===== src/rtl/dds_sweep_ctrl_if.sv =====
// rtl/dds_sweep_ctrl_if.sv - frequency word handshake between sweep controller and DDS core
interface dds_sweep_ctrl_if;
  logic [31:0] fre_k;
  logic        fre_upd;
  logic        dds_ready;

  modport master (output fre_k, output fre_upd, input dds_ready);
  modport slave  (input fre_k, input fre_upd, output dds_ready);
endinterface


===== src/rtl/dds_sweep_ctrl.sv =====
// rtl/dds_sweep_ctrl.sv - DDS frequency word sequencer: debounced key stepping and timed decade sweep
module dds_sweep_ctrl #(
  parameter logic [31:0] F_BASE     = 32'd34360,
  parameter int unsigned DEB_CYCLES = 2500000,
  parameter int unsigned DWELL      = 12500000,
  parameter bit          LOOP       = 1'b0
) (
  input  logic clk,
  input  logic rst_n,
  input  logic key_in,
  input  logic mode_sel,
  input  logic sweep_start,
  input  logic sweep_stop,
  output logic busy,
  output logic sweep_done,
  dds_sweep_ctrl_if.master dds
);

  localparam logic [31:0] F_X10   = F_BASE * 32'd10;
  localparam logic [31:0] F_X100  = F_BASE * 32'd100;
  localparam logic [31:0] F_X1000 = F_BASE * 32'd1000;
  localparam logic [31:0] F_MAX   = F_BASE * 32'd10000;
  localparam int DEB_W = $clog2(DEB_CYCLES + 1);
  localparam int DWL_W = $clog2(DWELL + 1);
  localparam logic [DEB_W-1:0] DEB_LAST = DEB_W'(DEB_CYCLES - 1);
  localparam logic [DWL_W-1:0] DWL_LAST = DWL_W'(DWELL - 1);

  typedef enum logic [1:0] {ST_IDLE, ST_LOAD, ST_DWELL} state_t;

  state_t           state_q, state_d;
  logic [31:0]      fre_k_q, fre_k_d;
  logic             busy_q, busy_d;
  logic             done_q, done_d;
  logic [DWL_W-1:0] cnt_q, cnt_d;

  logic             key_s1, key_s2, key_db, key_db_d;
  logic [DEB_W-1:0] deb_cnt;
  logic             press;

  // Key level only changes after DEB_CYCLES consecutive cycles of disagreement.
  always_ff @(posedge clk or negedge rst_n) begin
    if (!rst_n) begin
      key_s1   <= 1'b1;
      key_s2   <= 1'b1;
      key_db   <= 1'b1;
      key_db_d <= 1'b1;
      deb_cnt  <= '0;
    end else begin
      key_s1   <= key_in;
      key_s2   <= key_s1;
      key_db_d <= key_db;
      if (key_s2 == key_db) begin
        deb_cnt <= '0;
      end else if (deb_cnt == DEB_LAST) begin
        key_db  <= key_s2;
        deb_cnt <= '0;
      end else begin
        deb_cnt <= deb_cnt + 1'b1;
      end
    end
  end

  assign press = key_db_d & ~key_db;

  function automatic logic [31:0] next_word(input logic [31:0] f);
    if (f < F_X10)        return f + F_BASE;
    else if (f < F_X100)  return f + F_X10;
    else if (f < F_X1000) return f + F_X100;
    else if (f < F_MAX)   return f + F_X1000;
    else                  return F_BASE;
  endfunction

  always_ff @(posedge clk or negedge rst_n) begin
    if (!rst_n) begin
      state_q <= ST_IDLE;
      fre_k_q <= F_BASE;
      busy_q  <= 1'b0;
      done_q  <= 1'b0;
      cnt_q   <= '0;
    end else begin
      state_q <= state_d;
      fre_k_q <= fre_k_d;
      busy_q  <= busy_d;
      done_q  <= done_d;
      cnt_q   <= cnt_d;
    end
  end

  always_comb begin
    state_d = state_q;
    fre_k_d = fre_k_q;
    busy_d  = busy_q;
    done_d  = 1'b0;
    cnt_d   = cnt_q;
    case (state_q)
      ST_IDLE: begin
        if (mode_sel) begin
          if (sweep_start) begin
            fre_k_d = F_BASE;
            busy_d  = 1'b1;
            cnt_d   = '0;
            state_d = ST_LOAD;
          end
        end else if (press) begin
          fre_k_d = next_word(fre_k_q);
          state_d = ST_LOAD;
        end
      end
      ST_LOAD: begin
        // A stop here only cancels the sweep; the pending word is still delivered.
        cnt_d = '0;
        if (sweep_stop) busy_d = 1'b0;
        if (dds.dds_ready) state_d = busy_d ? ST_DWELL : ST_IDLE;
      end
      ST_DWELL: begin
        cnt_d = cnt_q + 1'b1;
        if (sweep_stop) begin
          busy_d  = 1'b0;
          state_d = ST_IDLE;
        end else if (cnt_q == DWL_LAST) begin
          if (fre_k_q != F_MAX) begin
            fre_k_d = next_word(fre_k_q);
            state_d = ST_LOAD;
          end else if (LOOP) begin
            fre_k_d = F_BASE;
            state_d = ST_LOAD;
          end else begin
            busy_d  = 1'b0;
            done_d  = 1'b1;
            state_d = ST_IDLE;
          end
        end
      end
      default: state_d = ST_IDLE;
    endcase
  end

  assign dds.fre_k   = fre_k_q;
  assign dds.fre_upd = (state_q == ST_LOAD);
  assign busy        = busy_q;
  assign sweep_done  = done_q;

endmodule

===== src/flat_wrapper.sv =====
// flat-port wrapper written by rule: the top's interface ports become plain ports
module dds_sweep_ctrl_flat 
#(
  parameter logic [31:0] F_BASE     = 32'd34360,
  parameter int unsigned DEB_CYCLES = 2500000,
  parameter int unsigned DWELL      = 12500000,
  parameter bit          LOOP       = 1'b0
)
  (clk, rst_n, key_in, mode_sel, sweep_start, sweep_stop, busy, sweep_done, dds_fre_k, dds_fre_upd, dds_dds_ready);
  dds_sweep_ctrl_if dds_i ();
  input  logic clk;
  input  logic rst_n;
  input  logic key_in;
  input  logic mode_sel;
  input  logic sweep_start;
  input  logic sweep_stop;
  output logic busy;
  output logic sweep_done;
  output wire logic [$bits(dds_i.fre_k)-1:0] dds_fre_k;
  output wire logic [$bits(dds_i.fre_upd)-1:0] dds_fre_upd;
  input wire logic [$bits(dds_i.dds_ready)-1:0] dds_dds_ready;
  assign dds_fre_k = dds_i.fre_k;
  assign dds_fre_upd = dds_i.fre_upd;
  assign dds_i.dds_ready = dds_dds_ready;
  dds_sweep_ctrl #(.F_BASE(F_BASE), .DEB_CYCLES(DEB_CYCLES), .DWELL(DWELL), .LOOP(LOOP)) u_core (.clk(clk), .rst_n(rst_n), .key_in(key_in), .mode_sel(mode_sel), .sweep_start(sweep_start), .sweep_stop(sweep_stop), .busy(busy), .sweep_done(sweep_done), .dds(dds_i));
endmodule

===== config.mk =====
export PLATFORM = ihp-sg13g2
export DESIGN_NAME = dds_sweep_ctrl_flat
export DESIGN_NICKNAME = d
export VERILOG_FILES = /design/src/rtl/dds_sweep_ctrl_if.sv /design/src/rtl/dds_sweep_ctrl.sv /design/src/flat_wrapper.sv
export SDC_FILE = /design/constraint.sdc
export NUM_CORES = 1
export LEC_CHECK = 0
export BUFFER_PORTS_ARGS = -buffer_cell sg13g2_buf_4
export CAP_MARGIN = 25
export CORE_MARGIN = 20
export CORE_UTILIZATION = 35
export CTS_CLUSTER_DIAMETER = 50
export DETAILED_ROUTE_END_ITERATION = 8
export GPL_TIMING_DRIVEN = 1
export PLACE_DENSITY_LB_ADDON = 0.1
export RECOVER_POWER = 25
export SKIP_CTS_REPAIR_TIMING = 1
export SLEW_MARGIN = 15
export SYNTH_ARGS = -nofsm -noshare
export SYNTH_HDL_FRONTEND = slang
export SYNTH_SLANG_ARGS = --single-unit

===== constraint.sdc =====
create_clock -name clk -period 3 [get_ports clk]
set_input_delay 0.3 -clock clk [delete_from_list [all_inputs] [get_ports clk]]
set_output_delay 0.3 -clock clk [all_outputs]
set_load 0.02 [all_outputs]

Yosys cells after proc, flatten, opt, wreduce, memory -nomap -nowiden
Cells that the tools add are included.
{"block": "totals", "reg_bits": 86, "latchBits": 0, "ramBits": 0, "mem_bits_ro": 0, "in_bits": 7, "output_inout_bits": 35, "wordCells": 84, "memories": 0}
{"block": "classes", "addsub": 6, "mul": 0, "div_mod_pow": 0, "n_lt_le_gt_ge": 4, "eq_ne": 16, "shifts": 0, "n_mux": 37, "bitwise_logic": 3, "n_reduce_logical": 8}
{"op": "$mux 32", "count": 10}
{"op": "$pmux 24 s3", "count": 1}
{"op": "$pmux 32 s2", "count": 1}
{"op": "$mux 24", "count": 2}
{"op": "$mux 22", "count": 2}
{"op": "$add 32x16->32 const B", "count": 1}
{"op": "$add 32x19->32 const B", "count": 1}
{"op": "$add 32x22->32 const B", "count": 1}
{"op": "$add 32x26->32 const B", "count": 1}
{"op": "$lt 32x19->1 const B", "count": 1}
{"op": "$lt 32x22->1 const B", "count": 1}
{"op": "$lt 32x26->1 const B", "count": 1}
{"op": "$lt 32x29->1 const B", "count": 1}
{"op": "$ne 32x29->1 const B", "count": 1}
{"op": "$add 24x1->24 const B", "count": 1}
{"op": "$eq 24x24->1 const B", "count": 1}
{"op": "$add 22x1->22 const B", "count": 1}
{"op": "$eq 22x22->1 const B", "count": 1}
{"op": "$mux 2", "count": 7}
{"op": "$mux 1", "count": 12}
{"op": "$ne 2x1->1 const B", "count": 3}
{"op": "$ne 2x2->1 const B", "count": 3}
{"op": "$ne 3x2->1 const B", "count": 2}
{"op": "$ne 3x3->1 const B", "count": 2}
{"op": "15 further kinds", "count": 16}

Logic depth before layout (Yosys ltp)
Gate-level depths: netlist of the first run.
{"block": "logic_depth", "ltp_word": 9, "depth_mapped": 13, "ltp_nobuf": 8}

Worst setup path after synthesis of the first run
Ideal clock, no wire load.
{"block": "synth_timing", "path_type": "register to register", "startpoint": "register u_core.cnt_q[2]", "endpoint": "register u_core.fre_k_q[17] (netlist: u_core.dds.fre_k[17])", "setup_time_ps": 125, "arrival_time_ps": 1478, "t_required_ps": 2875, "path_slack_ps": 1398, "stages_incl_launch_ff": 11, "path_buffers": 2, "period_less_slack_ps": 1602, "cell_sequence": "dfrbpq_1 nand4_1 nor4_2 nand4_1 o21ai_1 and2_1 buf_8 buf_8 o21ai_1 a221oi_1 o21ai_1"}
{"block": "synth_between", "elab_chain_len": 3}
{"item": "from (decl)", "line": "dds_sweep_ctrl.sv:34", "source": "logic [DWL_W-1:0] cnt_q, cnt_d;"}
{"item": "from (signal assigned)", "line": "dds_sweep_ctrl.sv:85", "source": "cnt_q <= cnt_d;"}
{"item": "$eq 24x24->1", "line": "dds_sweep_ctrl.sv:120", "source": "end else if (cnt_q == DWL_LAST) begin"}
{"item": "$ne 2x1->1 (no source line)"}
{"item": "$reduce_and 6->1 (no source line)"}
{"item": "to (signal assigned)", "line": "dds_sweep_ctrl.sv:82", "source": "fre_k_q <= fre_k_d;"}
{"item": "to (decl)", "line": "dds_sweep_ctrl.sv:31", "source": "logic [31:0] fre_k_q, fre_k_d;"}
No other way between the ends.
A chain may end at the register's enable or synchronous reset.

Worst setup path in the final report of the first run
{"block": "layout_timing", "startpoint": "register u_core.fre_k_q[7] (netlist: u_core.dds.fre_k[7])", "endpoint": "register u_core.fre_k_q[15] (netlist: u_core.dds.fre_k[15])"}
{"block": "layout_between", "elab_chain_len": 9, "word_cells_on_any_way": 21, "classes_between": "add/sub: 4; order compare: 4; eq/ne: 2; mux: 10; reduce/logical: 1"}
{"item": "$add 32x26->32 / $lt 32x29->1 (equally long branches)", "line": "dds_sweep_ctrl.sv:69", "source": "else if (f < F_MAX) return f + F_X1000;"}
{"item": "$mux 32", "line": "dds_sweep_ctrl.sv:69"}
{"item": "$mux 32", "line": "dds_sweep_ctrl.sv:68", "source": "else if (f < F_X1000) return f + F_X100;"}
{"item": "$mux 32", "line": "dds_sweep_ctrl.sv:67", "source": "else if (f < F_X100) return f + F_X10;"}
{"item": "$mux 32", "line": "dds_sweep_ctrl.sv:66", "source": "if (f < F_X10) return f + F_BASE;"}
{"item": "$mux 32", "line": "dds_sweep_ctrl.sv:121", "source": "if (fre_k_q != F_MAX) begin"}
{"item": "$mux 32", "line": "dds_sweep_ctrl.sv:120"}
{"item": "$mux 32", "line": "dds_sweep_ctrl.sv:117", "source": "if (sweep_stop) begin"}
{"item": "$pmux 32 s2", "line": "dds_sweep_ctrl.sv:95", "source": "case (state_q)"}
Parallel ways exist; a longest one is shown, timed or not. The select of a mux whose other input is x is not followed.

==> impl_results.md, run 1 <==
* Status: complete, but fails checks
* Failing checks: fanout limit
* Final WL at between 20000 and 30000 µm
* Pint at between 3000 and 4000 µW
* Starting density of the core at between 30 and 40%
* Crit-path slowest cell: a221oi_1
* Vias in the first global route at approximately 6000
* Finished Core Util at roughly 40%
* Global-route usage over all layers at approximately 7.2%
* Slew @ Worst Pin at 0.728 ns
* Most common cell after layout, fill and taps aside: nor2_1
* Metal2 WL at around 13000 µm
* Die width at between 200 and 250 µm
* NumNets Final at 851
* DRC at 0
* Hold slack at 0.131 ns
* DR WL Metal3 at about 12000 µm
* CP Capture Type: flip-flop
* Clock share of power at roughly 25%
* Max-fanout violation count at 1
* HPWL Detailed at between 15000 and 20000 µm
* FMAX at roughly 0.44 GHz
* Worst rel slew slack at 71.0%
* GPL Wtd Cong at 0.494
* Dpl ws at ~0.73 ns
* Setup TNS at 0 ns
* Pin count of the biggest net entering global routing at 17
* Pwr Density at around 390 nW/µm²
* Final setup margin at 0.741 ns
* Maximum vdd drop at 8350 µV
* CP top delay family: compound AO/OA/AOI/OAI gates
* Crit-path cells: buf_1, and2_1, a221oi_1, o21ai_1, a221oi_1, buf_1, a21oi_1, nand2b_1, a221oi_1, nand2b_1
* Mean post-synth cell area at between 10 and 15 µm²
* Vias at about 5900
* Final Hold Vio Count at 0
* Seq cells post-synth at 83
* Max cap viols at 0
* Fin. max-slew vios at 0
* Worst Path Max Fanout at 8
* Critical path class: reg2reg
* Combinational power share at 36.8%
* Antenna cell count at 0
* DR vias/cell at 6.85
* CP required at ~3.2 ns
* Gate Count Post-Synth at 790
* Worst skew pair latency at a little over 0.3 ns
* Net Switching at roughly 1600 µW
* Chip Height at 216 µm
* Design area at about 12000 µm²
* Synth Flop Type: dfrbpq_1
* Cell mode on critical path: a221oi_1
* Post-synthesis sequential area ratio at a little under two fifths
* Synth top area share at approximately 37%
* Syn-to-layout area delta at 10.6%
* Skew final at between 0.015 and 0.02 ns
* CTS buffer count at 17
* Detail Route Antenna Nets at 0
* Fraction of layout cells with a size suffix above 1 at under 10%
* Post-synthesis cell area at 10900 µm²
* CTS H-tree depth at 4
* First-pass GRT wire length at between 30000 and 40000 µm
* Worst Path Buf+Inv at 2
* Iteration-0 DRC count of the detailed router at 373
* Hold WC Path Type: in2reg
* CP max stage delay at about 0.61 ns
* Worst-case clock buffer depth at 2
* Row cnt at 45
* # port buffers at 38
* Reg clk slew, reported paths at ~0.03 ns
* Wire per inst at 29.4 µm
* Startpoint Class: flip-flop
* CP Data Arrival Time at 2.45 ns
* Most frequent cells in the layout: nor2_1 (84), dfrbpq_1 (83), o21ai_1 (82)
* Final min period at about 2.3 ns
* Drt pass-1 iters at 4
* Tap cell count at 0
* I/O pins at 42
* Number of distinct library cells after synthesis at 37
* Ranking of synthesized cells by area: dfrbpq_1 (37%), o21ai_1 (6.8%), nor2_1 (5.6%)
* CTS tree: built
* Core footprint at 29900 µm²
* Number of antenna violations at the first check in global routing at 0
* Area after detailed placement at 11200 µm²
* Final setup fails at 0
* Grt total ovfl at 0
* Top layer in use: Metal5
* P_leak at approximately 1.2 µW
* Period utilisation layout at 75.3%
* Switch share at 34.9%
* Post-synth top area cell: dfrbpq_1
* Metal4 routed WL at 645 µm
* Die ar. at 46800 µm²
* Flop pwr share at 37.9%
* CTS root buf: buf_8
* RSZ-0062 raised after global routing: no
* Ys Warns at 1
* Clock Sinks at just over 80
[metal layers]
metal   up-vias  global-route usage (%)
Metal5        -                       0
Metal4        2                       0
Metal3      115                    12.3
Metal2     2812                    16.8
Metal1     2924                       -
[state kept, by name, summed over array words and instances, names as in the netlist]
name and flops:
u_core.busy 1, u_core.cnt_q 24, u_core.dds.fre_k 29, u_core.deb_cnt 22
u_core.key_db 1, u_core.key_db_d 1, u_core.key_s1 1, u_core.key_s2 1
u_core.state_q 2, u_core.sweep_done 1
[cells in the mapped netlist (2+ instances only)]
| master | number |
|---|---|
| nor2_1 | 84 |
| dfrbpq_1 | 83 |
| o21ai_1 | 82 |
| nand2_1 | 79 |
| a21oi_1 | 50 |
| inv_1 | 35 |
| buf_1 | 33 |
| nand4_1 | 31 |
| nand3_1 | 30 |
| and2_1 | 29 |
| xnor2_1 | 27 |
| a221oi_1 | 24 |
| buf_2 | 24 |
| xor2_1 | 22 |
| a22oi_1 | 20 |
| nor3_1 | 18 |
| nand2b_1 | 17 |
| nor4_1 | 14 |
| a21o_1 | 13 |
| or2_1 | 12 |
| nor2b_1 | 11 |
| and3_1 | 7 |
| and4_1 | 7 |
| buf_4 | 7 |
| buf_8 | 6 |
| or3_1 | 5 |
| nand3b_1 | 4 |
| nor4_2 | 3 |
| mux2_1 | 2 |
| nand2_2 | 2 |
| nor2_2 | 2 |
| or4_1 | 2 |
[cell families after synthesis]
logic type | synth area share, %
other | 0.0667
flip-flops | 37.4
AND/OR/NAND/NOR | 29.7
multiplexers | 0.334
AO/OA/AOI/OAI | 17.7
XOR/XNOR | 6.54
buffers and inverters | 8.19
[final cells by class]
type,count,area (µm²)
fillers,1929,17900
multi-input cells,601,5910
flip-flops and latches,83,4070
repair buffers,103,1020
clock buffers,17,749
inverters,35,191
clock inverters,13,70.8
tie cells,3,21.8
[path summary, 6_finish.rpt]
check                                     from              endpoint  slack [ns]  cells after the start
min in group asynchronous                rst_n    u_core.deb_cnt[14]        0.29                      1
setup reg to reg           u_core.dds.fre_k[7]  u_core.dds.fre_k[15]        0.74                     10
max in group asynchronous                rst_n  u_core.dds.fre_k[19]        1.96                      4
setup / recovery           u_core.dds.fre_k[7]  u_core.dds.fre_k[15]        0.74                     10
hold / removal                      sweep_stop     u_core.state_q[1]        0.13                      2
hold reg to reg                  u_core.key_s1         u_core.key_s2        0.19                      0
[power by group through the flow]
stage / registers, µW / clock network [µW] / logic (µW)
floorplan: 1780 / 0 / 1240
global placement: 1810 / 0 / 1720
detailed placement: 1800 / 0 / 1710
CTS: 1790 / 1220 / 1730
global route: 1810 / 1270 / 1910
finish: 1790 / 1200 / 1740
[per-stage QoR]
stage          total power [µW]  cells
2_1_floorplan              3030    792
4_1_cts                    4740    855
3_3_place_gp               3520    825
5_1_grt                    4980    855
3_5_place_dp               3520    825
6_report                   4730    855
(Power assumes the default switching activity.)
==> run 2: changes to the inputs <==
Settings changed: ABC_AREA from default to 1.
Clock period 3 ns to 1.95 ns, I/O delays scaled along.
==> run 2 against run 1 <==
Compared with the run above:
- the flow still finishes with violations (fanout limit)
- global-route usage is 0.22 points lower
- count of clock-buffer cells in the layout unchanged
- total power increased by 67%
- clock power up 54%
- sequential power increased by 55%
- final cell count grew 10%
- first-iteration DRC count decreased by 33%
- sequential cell count did not move
- area after synthesis is 7.1% lower
==> impl_results.md, run 2 <==
* Max cap viols at 0
* CP Data Arrival Time at ~2.0 ns
* CP Capture Type: flip-flop
* Gate Count Post-Synth at 809
* Cell mode on critical path: nor3_2
* Chip Height at about 210 µm
* DRC at 0
* GPL Wtd Cong at roughly 0.51
* Clock share of power at 23.5%
* Final Hold Vio Count at 0
* Combinational power share at about two fifths
* Starting density of the core at 35.9%
* Failing checks: fanout limit
* Global-route usage over all layers at 6.94%
* Mean post-synth cell area at around 12 µm²
* Switch share at 35.7%
* Slew @ Worst Pin at between 0.2 and 0.3 ns
* Seq cells post-synth at 83
* HPWL Detailed at ~18000 µm
* Hold WC Path Type: in2reg
* Worst Path Buf+Inv at 3
* Maximum vdd drop at 19200 µV
* Detail Route Antenna Nets at 0
* Ys Warns at 1
* Antenna cell count at 0
* Critical path class: reg2reg
* Period utilisation layout at between 90% and 100%
* NumNets Final at 940
* Worst rel slew slack at a little under 90%
* Post-synthesis cell area at 10100 µm²
* Syn-to-layout area delta at 18.4%
* Fin. max-slew vios at 0
* RSZ-0062 raised after global routing: yes
* DR vias/cell at 5.96
* Largest register FFs at 29
* Reg clk slew, reported paths at ~0.030 ns
* CP required at 2.12 ns
* Number of distinct library cells after synthesis at 31
* CTS H-tree depth at 4
* Pwr Density at about 660 nW/µm²
* Drt pass-1 iters at 4
* Iteration-0 DRC count of the detailed router at 250
* Most frequent cells in the layout: nand2_1 (182), inv_1 (105), nor2_1 (89)
* Max-fanout violation count at 1
* Pint at between 5000 and 6000 µW
* Commonest cells post-synth: nand2_1 (185), inv_1 (93), nor2_1 (91), dfrbpq_1 (83), nand3_1 (64)
* HP Start: dds_dds_ready
* CTS tree: built
* Number of antenna violations at the first check in global routing at 0
* Core footprint at 28200 µm²
* Origin of the worst setup path: u_core.deb_cnt[0]
* Worst-case clock buffer depth at 2
* Final setup fails at 0
* I/O pins at 42
* Most common cell after layout, fill and taps aside: nand2_1
* CTS buffer count at 17
* Worst Path Max Fanout at 4
* Crit-path cells: nand2_2, nor3_2, nand4_1, buf_2, nor3_2, nand4_1, nor3_2, nand3_1, buf_1, inv_2, nand2_2, nor2b_2, nor2_1, nor3_1
* Grt total ovfl at 0
* FMAX at around 0.55 GHz
* P_leak at about 1.1 µW
* CP max stage delay at 0.21 ns
* Post-synth top area cell: dfrbpq_1
* CP top delay family: simple AND/OR/NAND/NOR gates
* Fraction of layout cells with a size suffix above 1 at 10.6%
* Most frequent cell after synthesis: nand2_1
* Net Switching at between 2000 and 3000 µW
* CTS root buf: buf_8
* Status: complete, but fails checks
* Startpoint Class: flip-flop
* Ranking of synthesized cells by area: dfrbpq_1 (40%), nand2_1 (13%), nor2_1 (6.5%)
* Synth Flop Type: dfrbpq_1
* Overall power at 7890 µW
* Finished Core Util at a little over two fifths
* Post-synthesis sequential area ratio at about two fifths
* # port buffers at 38
* Crit-path slowest cell: nand4_1
* Final min period at around 1.8 ns
* First-pass GRT wire length at around 36000 µm
* Synth top area share at approximately two fifths
* Die ar. at ~44000 µm²
* Vias at ~5600
* Wire per inst at about 24 µm
* Clock Sinks at 83
* Worst skew pair latency at roughly 0.30 ns
* Final WL at around 23000 µm
* Vias in the first global route at about 6000
* Die width at 210 µm
* Flop pwr share at about a third
* FF-to-FF Start: u_core.deb_cnt[0]
* Skew final at ~0.01 ns
* Tap cell count at 0
* Pin count of the biggest net entering global routing at 17
* Row cnt at 44
-- run 2: metrics by stage --
step	cell area, µm²	hold WS [ns]	setup WS (ns)	cells	TNS [ns]
global route	12000	0.148	-0.0212	944	-0.0740
floorplan	10100	0.184	0.323	811	0
global placement	11000	0.200	0.0741	894	0
CTS	11800	0.000657	0.0646	924	0
detailed placement	11000	0.202	0.0859	894	0
finish	12000	0.139	0.141	944	0
-- run 2: worst paths after layout --
check / slack, ns / end / cells past startpoint
hold reg to reg: 0.21 / u_core.key_s2 / 0
setup / recovery: 0.14 / u_core.deb_cnt[19] / 14
min in group asynchronous: 0.23 / u_core.deb_cnt[12] / 1
hold / removal: 0.14 / u_core.state_q[0] / 3
max in group asynchronous: 1.17 / u_core.dds.fre_k[16] / 3
setup reg to reg: 0.14 / u_core.deb_cnt[19] / 14
-- run 2: cells by family after synthesis --
logic type | after synthesis | synth area share, %
muxes | 2 | 0.359
xor gates and xnor gates | 19 | 2.73
AOI/OAI and AO/OA | 101 | 9.39
and+or+nand+nor | 471 | 38.9
other | 1 | 0.0718
buffers and inverters | 132 | 8.36
DFF | 83 | 40.2
-- run 2: worst register-to-register path, stage delays in order (launching register included) --
cell,delay [ns]
dfrbpq_1,0.20
nand2_2,0.08
nor3_2,0.12
nand4_1,0.13
buf_2,0.12
nor3_2,0.12
nand4_1,0.21
nor3_2,0.17
nand3_1,0.15
buf_1,0.10
inv_2,0.04
nand2_2,0.05
nor2b_2,0.06
nor2_1,0.04
nor3_1,0.08
-- run 2: routing by layer --
metal | vias to the layer above | part of all wire, % | global-route usage, % | routed length [µm]
Metal1 | 2933 | - | - | -
Metal2 | 2596 | 50 | 15.9 | 11200
Metal3 | 97 | 47 | 12.0 | 10700
Metal5 | - | 0 | 0 | 0
Metal4 | 0 | 3.2 | 0.250 | 719
-- run 2: power groups by stage --
stage / Clock [µW] / Combinational (µW) / Sequential [µW]
4_1_cts: 1900 / 3190 / 2780
6_report: 1850 / 3260 / 2780
2_1_floorplan: 0 / 2060 / 2830
3_5_place_dp: 0 / 3160 / 2800
3_3_place_gp: 0 / 3190 / 2800
5_1_grt: 1970 / 3620 / 2800
-- run 2: cell type report --
| class | instances | area [µm²] |
|---|---|---|
| multi-input combinational | 593 | 5210 |
| clock buffer | 17 | 749 |
| timing repair buffer | 139 | 1320 |
| tie | 3 | 21.8 |
| sequential | 83 | 4070 |
| inverter | 96 | 533 |
| clock inverter | 13 | 70.8 |
| fill | 1839 | 16200 |
==> run 3: changes to the inputs <==
Settings changed: CORE_UTILIZATION 35 to 40, CTS_BUF_LIST from default to sg13g2_buf_4, SETUP_SLACK_MARGIN from default to 0.5.
==> run 3 against run 2 <==
Compared with the run above:
- the run still ends with fanout limit unresolved
- via count is 11% higher
- highest routed layer is now Metal5
- clock skew up 0.0024 ns
- worst hold slack worse by 0.0090 ns
- fmax up 1.4%
- sequential power grew 1%
- sequential share of layout area down 3.5 points
- final area up 12%
- global-route usage increased by 0.79 points
- combinational power grew 44%
- largest cell class unchanged
==> impl_results.md, run 3 (synthesis results as in run 2) <==
* CP Data Arrival Time at 1.96 ns
* Iteration-0 DRC count of the detailed router at 371
* Finished Core Util at 54.7%
* Startpoint Class: flip-flop
* Vias in the first global route at roughly 5700
* Final setup fails at 0
* Reg clk slew, reported paths at approximately 0.050 ns
* Failing checks: fanout limit
* Row cnt at 41
* Number of antenna violations at the first check in global routing at 0
* NumNets Final at around 1100
* Largest register FFs at 29
* Net Switching at about 3200 µW
* Worst rel slew slack at 89.0%
* Worst-case clock buffer depth at 2
* Switch share at roughly 39%
* Final Hold Vio Count at 0
* Critical path class: reg2reg
* Status: complete, but fails checks
* CTS tree: built
* Final cell count without fillers at ~1100
* DR vias/cell at slightly below 6
* P_leak at between 0.7 and 0.8 µW
* Maximum vdd drop at 9580 µV
* Clock Sinks at between 80 and 90
* Max cap viols at 0
* HPWL Detailed at approximately 18000 µm
* Pin count of the biggest net entering global routing at 17
* CTS buffer count at 17
* Skew final at 0.0126 ns
* Tap cell count at 0
* # port buffers at 38
* CTS H-tree depth at 4
* Detail Route Antenna Nets at 0
* Chip Height at ~200 µm
* Max-fanout violation count at 1
* Final setup margin at 0.167 ns
* Flop pwr share at about 34%
* Starting density of the core at about two fifths
* Pwr Density at ~600 nW/µm²
* Dpl ws at 0.0858 ns
* CP required at ~2.1 ns
* First-pass GRT wire length at about 36000 µm
* Multi-input logic area at approximately 5700 µm²
* Core footprint at 24500 µm²
* Final WL at 25000 µm
* Antenna cell count at 0
* Slew @ Worst Pin at ~0.28 ns
* Clock share of power at 9.3%
* GPL Wtd Cong at 0.499
* Setup TNS at 0 ns
* Fraction of layout cells with a size suffix above 1 at roughly a quarter
* Number of fill cells at approximately 1400
* CTS root buf: buf_4
* Global-route usage over all layers at 7.73%
* Wire per inst at roughly 23 µm
* Fin. max-slew vios at 0
* Most frequent cells in the layout: buf_1 (172), nand2_1 (138), inv_1 (82)
* Period utilisation layout at 91.5%
* Vias at around 6200
* Worst skew pair latency at about 0.30 ns
* DP Cell Count at a little under 900
* Worst Path Max Fanout at 4
* Pint at between 5000 and 6000 µW
* Syn-to-layout area delta at 32.8%
* Combinational power share at a little under three fifths
* Hold WC Path Type: in2reg
* I/O pins at 42
* FF/Latch Area at between 4000 and 5000 µm²
* CP Capture Type: flip-flop
* DRC at 0
* FMAX at 0.561 GHz
* Most common cell after layout, fill and taps aside: buf_1
* RSZ-0062 raised after global routing: yes
* Die width at 199 µm
* Drt pass-1 iters at 4
* Die ar. at between 30000 and 40000 µm²
* Grt total ovfl at 0
* Final min period at 1.78 ns
## run 3: cell count changes in the layout (fill, tap and decap cells not counted), sizes merged
cell / change
inv: +2
buf: +120
## run 3: cell type report
type / instances / share of cell area (%)
multi-input cells: 593 / 42.2
tie cells: 3 / 0.162
repair buffers: 259 / 20.0
clock buffers: 17 / 1.84
clock inverters: 15 / 0.608
inverters: 96 / 4.74
flip-flops and latches: 83 / 30.5
## run 3: per-stage QoR
stage	instance area, µm²	power [µW]	hold slack [ns]
final	13400	8270	0.130
after global routing	13400	8770	0.102
after CTS	11400	6800	0.00267
after detailed placement	11000	6020	0.200
after global placement	11000	5990	0.201
after floorplan	10400	5100	0.184
## run 3: metal layers
layer | up-vias | wire (µm) | GRT usage (%) | share of wire (%)
Metal1 | 3184 | - | - | -
Metal2 | 2876 | 12900 | 17.6 | 51
Metal3 | 178 | 11100 | 13.6 | 44
Metal4 | 2 | 1030 | 0.136 | 4.1
Metal5 | - | 31 | 0 | 0.12
## run 3: power by group through the flow
stage	Combinational (µW)	Clock, µW	Sequential (µW)
floorplan	2250	0	2850
global placement	3170	0	2830
detailed placement	3190	0	2840
CTS	3200	791	2800
global route	5060	870	2840
finish	4680	769	2820
## run 3: worst max-delay path: stages, from the launching register on
cell      delay, ns
dfrbpq_2       0.20
nand2_2        0.06
nor3_2         0.14
nand4_1        0.13
buf_2          0.11
nor3_2         0.10
nand4_1        0.20
nor3_2         0.15
nand3_1        0.17
nor3_2         0.19
nand2_2        0.09
nand2_2        0.04
nor2b_2        0.09
## run 3: worst paths after layout
check | startpoint | to | slack (ns) | cells after the start
worst max register to register | u_core.deb_cnt[1] | u_core.deb_cnt[21] | 0.17 | 12
worst max-delay path | u_core.deb_cnt[1] | u_core.deb_cnt[21] | 0.17 | 12
min in group asynchronous | rst_n | u_core.deb_cnt[5] | 0.20 | 1
max in group asynchronous | rst_n | u_core.cnt_q[5] | 1.00 | 4
worst min-delay path | dds_dds_ready | u_core.state_q[0] | 0.13 | 3
worst min register to register | u_core.key_s1 | u_core.key_s2 | 0.20 | 0
